**src/rtl/i2c_xfer_seq_if.sv**
```systemverilog
// Host command/response and byte-engine control bundle for i2c_xfer_seq.
// The slave modport is the sequencer's view; master is the host/engine side.
interface i2c_xfer_seq_if;
    logic       cmd_valid;
    logic       cmd_ready;
    logic       cmd_rd;
    logic [6:0] cmd_dev;
    logic [7:0] cmd_reg;
    logic [7:0] cmd_wdata;
    logic       rsp_valid;
    logic [1:0] rsp_err;
    logic [7:0] rsp_rdata;
    logic       eng_start;
    logic       eng_stop;
    logic       eng_tx_on;
    logic       eng_rx_on;
    logic [7:0] eng_tx_byte;
    logic       eng_busy;
    logic       eng_ack;
    logic [7:0] eng_rx_byte;

    modport slave (
        input  cmd_valid, cmd_rd, cmd_dev, cmd_reg, cmd_wdata,
        input  eng_busy, eng_ack, eng_rx_byte,
        output cmd_ready, rsp_valid, rsp_err, rsp_rdata,
        output eng_start, eng_stop, eng_tx_on, eng_rx_on, eng_tx_byte
    );

    modport master (
        output cmd_valid, cmd_rd, cmd_dev, cmd_reg, cmd_wdata,
        output eng_busy, eng_ack, eng_rx_byte,
        input  cmd_ready, rsp_valid, rsp_err, rsp_rdata,
        input  eng_start, eng_stop, eng_tx_on, eng_rx_on, eng_tx_byte
    );
endinterface

```
**src/rtl/i2c_xfer_seq.sv**
```systemverilog
// Turns one host register read/write into START/byte/STOP operations on the I2C byte engine.
// Define I2C_RETRY_EN to retry the whole transaction on address NACK up to RETRY_MAX times.
module i2c_xfer_seq #(
    parameter logic [15:0] TIMEOUT_CYC = 16'd50000,
    parameter int unsigned RETRY_MAX   = 2
) (
    input logic           clk,
    input logic           resetn,
    i2c_xfer_seq_if.slave bus
);
    typedef enum logic [3:0] {
        StIdle, StStart, StAddrW, StReg, StDataW, StRstart, StAddrR, StDataR, StStop, StDone
    } state_e;
    // PhReq: control high until busy seen; PhWait: wait for busy low; PhHold: timeout gap
    typedef enum logic [1:0] {PhReq, PhWait, PhHold} phase_e;

    localparam logic [1:0] ErrOk   = 2'b00;
    localparam logic [1:0] ErrAddr = 2'b01;
    localparam logic [1:0] ErrData = 2'b10;
    localparam logic [1:0] ErrTmo  = 2'b11;

    state_e      state_q, state_d, next_op;
    phase_e      phase_q, phase_d;
    logic [15:0] tmo_q, tmo_d;
    logic [1:0]  err_q, err_d, err_new;
    logic [7:0]  rdata_q, rdata_d;
    logic        rd_q;
    logic [6:0]  dev_q;
    logic [7:0]  reg_q, wdata_q;
    logic        accept, op_done, tmo_hit, retry, req;

    assign accept  = bus.cmd_valid && (state_q == StIdle);
    assign op_done = (phase_q == PhWait) && !bus.eng_busy;
    assign tmo_hit = (TIMEOUT_CYC != 16'd0) && (tmo_q == TIMEOUT_CYC - 16'd1);

`ifdef I2C_RETRY_EN
    localparam logic [1:0] RetryMax = RETRY_MAX[1:0];
    logic [1:0] retry_q;

    assign retry = (state_q == StStop) && op_done && (err_q == ErrAddr) && (retry_q < RetryMax);

    always_ff @(posedge clk or negedge resetn) begin
        if (!resetn) begin
            retry_q <= 2'd0;
        end else if (accept) begin
            retry_q <= 2'd0;
        end else if (retry) begin
            retry_q <= retry_q + 2'd1;
        end
    end
`else
    assign retry = 1'b0;
`endif

    always_ff @(posedge clk or negedge resetn) begin
        if (!resetn) begin
            rd_q    <= 1'b0;
            dev_q   <= 7'd0;
            reg_q   <= 8'd0;
            wdata_q <= 8'd0;
        end else if (accept) begin
            rd_q    <= bus.cmd_rd;
            dev_q   <= bus.cmd_dev;
            reg_q   <= bus.cmd_reg;
            wdata_q <= bus.cmd_wdata;
        end
    end

    always_ff @(posedge clk or negedge resetn) begin
        if (!resetn) begin
            state_q <= StIdle;
            phase_q <= PhReq;
            tmo_q   <= 16'd0;
            err_q   <= ErrOk;
            rdata_q <= 8'd0;
        end else begin
            state_q <= state_d;
            phase_q <= phase_d;
            tmo_q   <= tmo_d;
            err_q   <= err_d;
            rdata_q <= rdata_d;
        end
    end

    always_comb begin
        state_d = state_q;
        phase_d = phase_q;
        tmo_d   = tmo_q;
        err_d   = err_q;
        rdata_d = rdata_q;
        err_new = ErrOk;
        next_op = StStop;

        // Successor of the current operation once the engine reports completion
        unique case (state_q)
            StStart:  next_op = StAddrW;
            StAddrW:  if (bus.eng_ack) next_op = StReg; else err_new = ErrAddr;
            StReg: begin
                if (!bus.eng_ack) err_new = ErrData;
                else if (rd_q)    next_op = StRstart;
                else              next_op = StDataW;
            end
            StDataW:  if (!bus.eng_ack) err_new = ErrData;
            StRstart: next_op = StAddrR;
            StAddrR:  if (bus.eng_ack) next_op = StDataR; else err_new = ErrAddr;
            StStop:   next_op = retry ? StStart : StDone;
            default:  next_op = StStop;
        endcase

        if (state_q == StIdle) begin
            if (accept) begin
                state_d = StStart;
                phase_d = PhReq;
                tmo_d   = 16'd0;
                err_d   = ErrOk;
            end
        end else if (state_q == StDone) begin
            state_d = StIdle;
        end else if (phase_q == PhHold) begin
            state_d = StStop;
            phase_d = PhReq;
            tmo_d   = 16'd0;
        end else if (op_done) begin
            state_d = next_op;
            phase_d = PhReq;
            tmo_d   = 16'd0;
            if (err_q == ErrOk) err_d = err_new;
            if (state_q == StDataR) rdata_d = bus.eng_rx_byte;
            if (retry) err_d = ErrOk;
        end else if (tmo_hit) begin
            // First recorded error wins; a STOP that hangs goes straight to DONE
            tmo_d = 16'd0;
            if (err_q == ErrOk) err_d = ErrTmo;
            if (state_q == StStop) state_d = StDone;
            else                   phase_d = PhHold;
        end else begin
            tmo_d = tmo_q + 16'd1;
            if ((phase_q == PhReq) && bus.eng_busy) phase_d = PhWait;
        end
    end

    assign req           = (phase_q == PhReq);
    assign bus.cmd_ready = (state_q == StIdle);
    assign bus.rsp_valid = (state_q == StDone);
    assign bus.rsp_err   = err_q;
    assign bus.rsp_rdata = rdata_q;
    assign bus.eng_start = req && ((state_q == StStart) || (state_q == StRstart));
    assign bus.eng_stop  = req && (state_q == StStop);
    assign bus.eng_tx_on = req && ((state_q == StAddrW) || (state_q == StReg) ||
                                   (state_q == StDataW) || (state_q == StAddrR));
    assign bus.eng_rx_on = req && (state_q == StDataR);

    always_comb begin
        bus.eng_tx_byte = 8'h00;
        case (state_q)
            StAddrW: bus.eng_tx_byte = {dev_q, 1'b0};
            StReg:   bus.eng_tx_byte = reg_q;
            StDataW: bus.eng_tx_byte = wdata_q;
            StAddrR: bus.eng_tx_byte = {dev_q, 1'b1};
            default: bus.eng_tx_byte = 8'h00;
        endcase
    end
endmodule

```
**src/flat_wrapper.sv**
```systemverilog
// flat-port wrapper written by rule: the top's interface ports become plain ports
module i2c_xfer_seq_flat 
#(
    parameter logic [15:0] TIMEOUT_CYC = 16'd50000,
    parameter int unsigned RETRY_MAX   = 2
)
  (clk, resetn, bus_cmd_valid, bus_cmd_rd, bus_cmd_dev, bus_cmd_reg, bus_cmd_wdata, bus_eng_busy, bus_eng_ack, bus_eng_rx_byte, bus_cmd_ready, bus_rsp_valid, bus_rsp_err, bus_rsp_rdata, bus_eng_start, bus_eng_stop, bus_eng_tx_on, bus_eng_rx_on, bus_eng_tx_byte);
  i2c_xfer_seq_if bus_i ();
  input logic clk;
  input logic resetn;
  input wire logic [$bits(bus_i.cmd_valid)-1:0] bus_cmd_valid;
  input wire logic [$bits(bus_i.cmd_rd)-1:0] bus_cmd_rd;
  input wire logic [$bits(bus_i.cmd_dev)-1:0] bus_cmd_dev;
  input wire logic [$bits(bus_i.cmd_reg)-1:0] bus_cmd_reg;
  input wire logic [$bits(bus_i.cmd_wdata)-1:0] bus_cmd_wdata;
  input wire logic [$bits(bus_i.eng_busy)-1:0] bus_eng_busy;
  input wire logic [$bits(bus_i.eng_ack)-1:0] bus_eng_ack;
  input wire logic [$bits(bus_i.eng_rx_byte)-1:0] bus_eng_rx_byte;
  output wire logic [$bits(bus_i.cmd_ready)-1:0] bus_cmd_ready;
  output wire logic [$bits(bus_i.rsp_valid)-1:0] bus_rsp_valid;
  output wire logic [$bits(bus_i.rsp_err)-1:0] bus_rsp_err;
  output wire logic [$bits(bus_i.rsp_rdata)-1:0] bus_rsp_rdata;
  output wire logic [$bits(bus_i.eng_start)-1:0] bus_eng_start;
  output wire logic [$bits(bus_i.eng_stop)-1:0] bus_eng_stop;
  output wire logic [$bits(bus_i.eng_tx_on)-1:0] bus_eng_tx_on;
  output wire logic [$bits(bus_i.eng_rx_on)-1:0] bus_eng_rx_on;
  output wire logic [$bits(bus_i.eng_tx_byte)-1:0] bus_eng_tx_byte;
  assign bus_i.cmd_valid = bus_cmd_valid;
  assign bus_i.cmd_rd = bus_cmd_rd;
  assign bus_i.cmd_dev = bus_cmd_dev;
  assign bus_i.cmd_reg = bus_cmd_reg;
  assign bus_i.cmd_wdata = bus_cmd_wdata;
  assign bus_i.eng_busy = bus_eng_busy;
  assign bus_i.eng_ack = bus_eng_ack;
  assign bus_i.eng_rx_byte = bus_eng_rx_byte;
  assign bus_cmd_ready = bus_i.cmd_ready;
  assign bus_rsp_valid = bus_i.rsp_valid;
  assign bus_rsp_err = bus_i.rsp_err;
  assign bus_rsp_rdata = bus_i.rsp_rdata;
  assign bus_eng_start = bus_i.eng_start;
  assign bus_eng_stop = bus_i.eng_stop;
  assign bus_eng_tx_on = bus_i.eng_tx_on;
  assign bus_eng_rx_on = bus_i.eng_rx_on;
  assign bus_eng_tx_byte = bus_i.eng_tx_byte;
  i2c_xfer_seq #(.TIMEOUT_CYC(TIMEOUT_CYC), .RETRY_MAX(RETRY_MAX)) u_core (.clk(clk), .resetn(resetn), .bus(bus_i));
endmodule
```
**config.mk**
```make
export PLATFORM = asap7
export DESIGN_NAME = i2c_xfer_seq_flat
export DESIGN_NICKNAME = d
export VERILOG_FILES = /design/src/rtl/i2c_xfer_seq_if.sv /design/src/rtl/i2c_xfer_seq.sv /design/src/flat_wrapper.sv
export SDC_FILE = /design/constraint.sdc
export NUM_CORES = 1
export LEC_CHECK = 0
export BUFFER_PORTS_ARGS = -buffer_cell BUFx4_ASAP7_75t_R
export CAP_MARGIN = 30
export CORE_UTILIZATION = 30
export CORNER = TC
export CTS_CLUSTER_DIAMETER = 40
export DETAILED_ROUTE_END_ITERATION = 7
export SETUP_SLACK_MARGIN = 10.0
export SYNTH_ARGS = -nofsm -noshare
export SYNTH_HDL_FRONTEND = slang
export SYNTH_SLANG_ARGS = --single-unit
```
**constraint.sdc**
```tcl
# times in ps, capacitances in fF
create_clock -name clk -period 480 [get_ports clk]
set_clock_uncertainty 15 [all_clocks]
set_input_delay 0 -clock clk [delete_from_list [all_inputs] [get_ports clk]]
set_output_delay 0 -clock clk [all_outputs]
set_load 2 [all_outputs]
```
=== Word-level counts from Yosys, hierarchy flattened ===
Cells that the tools add are included.

* Register bits: 56
* Latch bits: 0
* Memory bits (writable): 0
* Bits in read-only memories: 0
* Output and inout port bits: 24
* Logic and storage cells: 94
* Memories: 0

* Add/sub/neg operators: 1
* Multipliers: 0
* Divide/modulo/power cells: 0
* Magnitude comparators: 0
* Eq/ne operators: 18
* Shift-type cells: 0
* Multiplexer cells: 37
* Bitwise logic cells: 3
* Reductions and logical operators: 26

{| class="wikitable"
|+ Operators by type and width
! kind !! number
|-
| 2-to-1 mux 16 bit || 6
|-
| 2-to-1 mux 4 bit || 10
|-
| 2-to-1 mux 2 bit || 16
|-
| case mux 8 bit (4 select lines) || 1
|-
| case mux 4 bit (6 select lines) || 1
|-
| adder 16 x 1 -> 16 bit (second input constant) || 1
|-
| == test 16 bit (second input constant) || 1
|-
| == test 4 x 3 -> 1 bit (second input constant) || 4
|-
| nonzero test 5 bit || 3
|-
| == test 4 x 2 -> 1 bit (second input constant) || 2
|-
| == test 4 bit (second input constant) || 2
|-
| logical AND 1 bit || 7
|-
| != test 3 bit (second input constant) || 2
|-
| AND reduction 6 bit || 1
|-
| != test 5 x 4 -> 1 bit (second input constant) || 1
|-
| AND reduction 5 bit || 1
|-
| == test 4 x 1 -> 1 bit (second input constant) || 1
|-
| logical NOT 2 bit || 2
|-
| logical NOT 4 bit || 1
|-
| logical OR 1 bit || 4
|-
| != test 2 bit (second input constant) || 2
|-
| case mux 2 bit (2 select lines) || 1
|-
| AND reduction 4 bit || 1
|-
| OR reduction 2 bit || 2
|-
| 9 further kinds || 12
|}

=== Logic depth before layout (Yosys ltp) ===
* Depth after elaboration: 8
* Depth in mapped cells: 8
* Depth with buffers taken out: 6

=== Least setup slack after synthesis ===
OpenSTA, ideal clock, no wires.

* Path kind: register -> register
* Start: register u_core.phase_q[1]
* End: register u_core.rdata_q[4], in the netlist u_core.bus.rsp_rdata[4]
* Setup time: 18.8 ps
* Arrival time: 282.6 ps
* Data required time: 446.2 ps
* Setup slack: 163.7 ps
* Cell stages (with the launch flop): 8
* Buffers on the path: 2
* Clock period less this slack: 316.3 ps
* Cells stage by stage: DFFASRHQNx1 > INVx1 > OR3x1 > OR5x1 > BUFx3 > BUFx3 > NAND2x1 > OA21x2

* Cells in the longest elaborated chain, start to end: 3

{| class="wikitable"
|+ RTL lines
! element !! RTL line !! source
|-
| start: declaration || i2c_xfer_seq.sv:23 || <nowiki>phase_e phase_q, phase_d;</nowiki>
|-
| start signal: assignment || i2c_xfer_seq.sv:72 || <nowiki>phase_q <= PhReq;</nowiki>
|-
| start signal: assignment || i2c_xfer_seq.sv:78 || <nowiki>phase_q <= phase_d;</nowiki>
|-
| == test 2 x 1 -> 1 bit / == test 2 bit (equally long branches) || i2c_xfer_seq.sv:33, i2c_xfer_seq.sv:119 ||
|-
| logical AND 1 bit / NOT 1 bit (equally long branches) || - ||
|-
| AND reduction 5 bit (no source line) * || - ||
|-
| end signal: assignment || i2c_xfer_seq.sv:81 || <nowiki>rdata_q <= rdata_d;</nowiki>
|-
| end: declaration || i2c_xfer_seq.sv:26 || <nowiki>logic [7:0] rdata_q, rdata_d;</nowiki>
|}

Every way passes the cells marked *; elsewhere a longest branch is shown, timed or not.
A chain may end at the register's enable or synchronous reset.

=== Worst setup path in the final report ===
* Start: register u_core.state_q[0]
* End: register u_core.wdata_q[4]

* Cells in the longest elaborated chain, start to end: 2

{| class="wikitable"
|+ RTL lines
! element !! RTL line !! source
|-
| start: declaration || i2c_xfer_seq.sv:22 || <nowiki>state_e state_q, state_d, next_op;</nowiki>
|-
| start signal: assignment || i2c_xfer_seq.sv:71 || <nowiki>state_q <= StIdle;</nowiki>
|-
| start signal: assignment || i2c_xfer_seq.sv:77 || <nowiki>state_q <= state_d;</nowiki>
|-
| logical NOT 4 bit || i2c_xfer_seq.sv:32 || <nowiki>assign accept = bus.cmd_valid && (state_q == StIdle);</nowiki>
|-
| logical AND 1 bit || i2c_xfer_seq.sv:32 ||
|-
| end signal: assignment || i2c_xfer_seq.sv:65 || <nowiki>wdata_q <= bus.cmd_wdata;</nowiki>
|-
| end: declaration || i2c_xfer_seq.sv:29 || <nowiki>logic [7:0] reg_q, wdata_q;</nowiki>
|}

No other way between the ends.

==> impl_metrics.py <==
metrics = {
    "setup_path": {
        "critPathMaxFanout": 42,
        "start_kind": "register",
        "r2r_slack_ps": 92,
        "rr_startpoint": "u_core.state_q[0]$_DFFE_PN0P_",
        "cp_data_required_time_ps": 524,
        "crit_type": "reg -> reg",
        "cp.arrival_ps": 432,
        "ff2ff_path_depth": 7,
        "worstReg2RegEnd": "u_core.wdata_q[4]$_DFFE_PN0P_",
        "crit_path_end_kind": "register",
    },
    "floorplan": {
        "dieHeight_microns": 14.3,
        "start_util_pct": 30.4,
        "core_area_sq_um": 149,
        "ios": 61,
        "num_rows": 45,
        "die_w_microns": 14.3,
        "dieArea_sq_um": 204,
    },
    "yosys": {
        "synthesis.area_sq_um": 45.3,
        "syn_avg_cell_area_sq_um": 0.143,
        "synth_cells": 317,
        "synth-seq-cells": 56,
        "ys.flop_type": "DFFASRHQNx1",
        "yosysTopAreaCellShare_pct": 46.8,
        "yosysWarnings": 1,
        "yosys-top-cells-area": "DFFASRHQNx1 47%, AO21x1 7.1%, NOR2x1 5.0%, NAND2x1 4.1%, INVx1 3.7%",
        "synth_common_cells": "56 x DFFASRHQNx1, 38 x INVx1, 37 x AO21x1",
        "async_reset_ff_share_pct": 100,
        "synth.most_common_cell": "DFFASRHQNx1",
        "synth_largest_area_cell": "DFFASRHQNx1",
        "yosysSeqAreaShare_pct": 46.8,
        "yosysUniqueCellTypes": 33,
    },
    "final_layout": {
        "nNetsFinal": 597,
        "syn2layout_area_growth_pct": 45.4,
        "antenna_cells": 0,
        "drive_gt1_share_pct": 45.8,
        "design_area_sq_um": 65.9,
    },
    "detailed_routing": {
        "drt-pass1-iter-count": 3,
        "wl_per_cell_microns": 1.62,
        "vias": 3962,
        "drt-total-wl_microns": 1050,
        "drcViolationCount": 0,
        "vias_per_cell": 6.09,
        "ant_nets": 0,
        "drt_iter0_drc": 102,
    },
    "clock_network": {
        "cts_buffers": 5,
        "clock-sinks": 56,
        "postCtsSetupRepairBufs": 0,
        "clkSlewWorstSetupHoldPaths_ps": 30,
        "cts_tree": "built",
        "h-tree-depth": 2,
        "cts-resized-gates": 0,
        "clock_path_buffers": 2,
        "clk_latency_ps": 61,
        "root_buffer": "BUFx4",
    },
    "grt": {
        "grt_max_degree": 57,
        "grt_pass1_wl_microns": 1710,
        "grt_pass1_vias": 3760,
        "grt_use_total_pct": 6.27,
        "grt_overflow": 0,
    },
    "pwr": {
        "p_leak_uw": 0.0492,
        "peakVddDrop_mv": 2.83,
        "power_density_mw_per_mm2": 9200,
        "p_total_uw": 606,
    },
    "timing": {
        "rsz0062_at_grt": "no",
        "setup_tns_ps": 0,
        "clock.fmax_ghz": 2.58,
        "final_hold_viol_count": 0,
        "slew_headroom_pct": 19.2,
        "fin_crit_sh_pct": 80.8,
        "setup_violations": 0,
        "period_minus_slack_ps": 388,
        "tightest_slew_ps": 259,
        "maxSlewViolCount": 0,
    },
    "worst_hold_path": {
        "hold_class": "in -> reg",
        "hold_end": "u_core.bus.rsp_rdata[0]$_DFFE_PN0P_",
        "min_path_cells": 5,
        "hold_start": "bus_eng_rx_byte[0]",
    },
    "flow_run": {
        "cap_violations": 0,
    },
    "placed_design": {
        "hpwl_microns": 718,
        "placed_cell_area_sq_um": 55.3,
        "gp_congestion": 0.541,
        "numPortBuffers": 60,
    },
    "status": {
        "status": "finished, final reports clean",
    },
}
==> critical path: stages, from the launching register on <==
cell and delay [ps]:
DFFASRHQNx1 101, NAND2x1 24, OR2x2 35, INVx2 21
AND2x2 90, NOR2x1 30, AO21x1 27, BUFx2 19
==> cell usage in the layout, fill, tap and decap left out, drive strengths merged, types with 6 or more instances in the layout <==
master | synthesis | layout
OAI21 | 7 | 7
DFFASRHQN | 56 | 56
OA211 | 14 | 14
INV | 39 | 41
OA222 | 7 | 7
OR4 | 10 | 10
OA21 | 14 | 14
NOR2 | 26 | 26
AO221 | 6 | 6
AND3 | 17 | 17
TIEHI | 1 | 56
NAND2 | 21 | 21
AO21 | 37 | 37
BUF | 14 | 201
OR3 | 14 | 14
AND2 | 7 | 7
==> stage by stage <==
stage / hold WS [ps] / worst slack, ps / cells / utilization (%)
final: 2.07 / 92.3 / 651 / 44.3
after floorplan: -36.2 / 164 / 372 / -
after global placement: 17.0 / 126 / 508 / 37.1
after CTS: -13.1 / 97.1 / 621 / 42.8
after detailed placement: 17.4 / 119 / 508 / 37.1
after global routing: 0.898 / 79.7 / 651 / 44.3
==> report_power, final <==
| part | switching, uW | internal, uW |
|---|---|---|
| Combinational | 148 | 169 |
| Clock | 45.2 | 23.5 |
| Sequential | 43.1 | 178 |
| Total | 236 | 370 |
==> worst max-delay path by stage <==
stage / from / depth (start not counted) / to
5_1_grt: u_core.phase_q[1]$_DFFE_PN0P_ / 6 / u_core.bus.rsp_rdata[7]$_DFFE_PN0P_
4_1_cts: u_core.phase_q[1]$_DFFE_PN0P_ / 6 / u_core.bus.rsp_rdata[4]$_DFFE_PN0P_
3_3_place_gp: u_core.phase_q[1]$_DFFE_PN0P_ / 5 / u_core.bus.rsp_rdata[3]$_DFFE_PN0P_
2_1_floorplan: u_core.phase_q[1]$_DFFE_PN0P_ / 7 / u_core.bus.rsp_rdata[4]$_DFFE_PN0P_
3_5_place_dp: u_core.phase_q[1]$_DFFE_PN0P_ / 5 / u_core.bus.rsp_rdata[1]$_DFFE_PN0P_
6_report: u_core.state_q[0]$_DFFE_PN0P_ / 7 / u_core.wdata_q[4]$_DFFE_PN0P_
==> layer usage <==
metal | up-vias | track usage [%] | wire length (microns)
M1 | 1550 | - | -
M2 | 2194 | 13.4 | 402
M3 | 183 | 13.2 | 546
M4 | 35 | 1.55 | 65
M5 | 0 | 2.25 | 37
M6 | 0 | 0 | 0
M7 | - | 0 | 0
==> registers in the layout, indices dropped and copies added, names as in the netlist <==
register,count
u_core.bus.rsp_err,2
u_core.bus.rsp_rdata,8
u_core.dev_q,7
u_core.phase_q,2
u_core.rd_q,1
u_core.reg_q,8
u_core.state_q,4
u_core.tmo_q,16
u_core.wdata_q,8
==> what timing repair did <==
action                     in CTS  in global routing
hold buffers                  105                 30
setup endpoints to repair       0                  0
hold endpoints to repair       96                 35
==> final cells by class <==
cell class | count | area (sq um)
multi-input combinational | 207 | 21.2
clock inverter | 2 | 0.190
clock buffer | 6 | 0.583
fill | 781 | 83.0
timing repair buffer | 195 | 16.0
inverter | 39 | 1.72
sequential | 56 | 21.2
tap | 90 | 2.62
tie | 56 | 2.45
==> cell families (layout without fill, tap and decap cells) <==
| kind of cell | Yosys count | count (layout) | synth area share (%) |
|---|---|---|---|
| other | 1 | 56 | 0.0965 |
| flip-flops | 56 | 56 | 46.8 |
| buffers and inverters | 53 | 242 | 6.37 |
| XOR/XNOR | 2 | 2 | 0.708 |
| AND/OR/NAND/NOR | 113 | 113 | 23.4 |
| AO/OA/AOI/OAI | 92 | 92 | 22.6 |
Note: power is estimated with default switching activity, not from simulation.
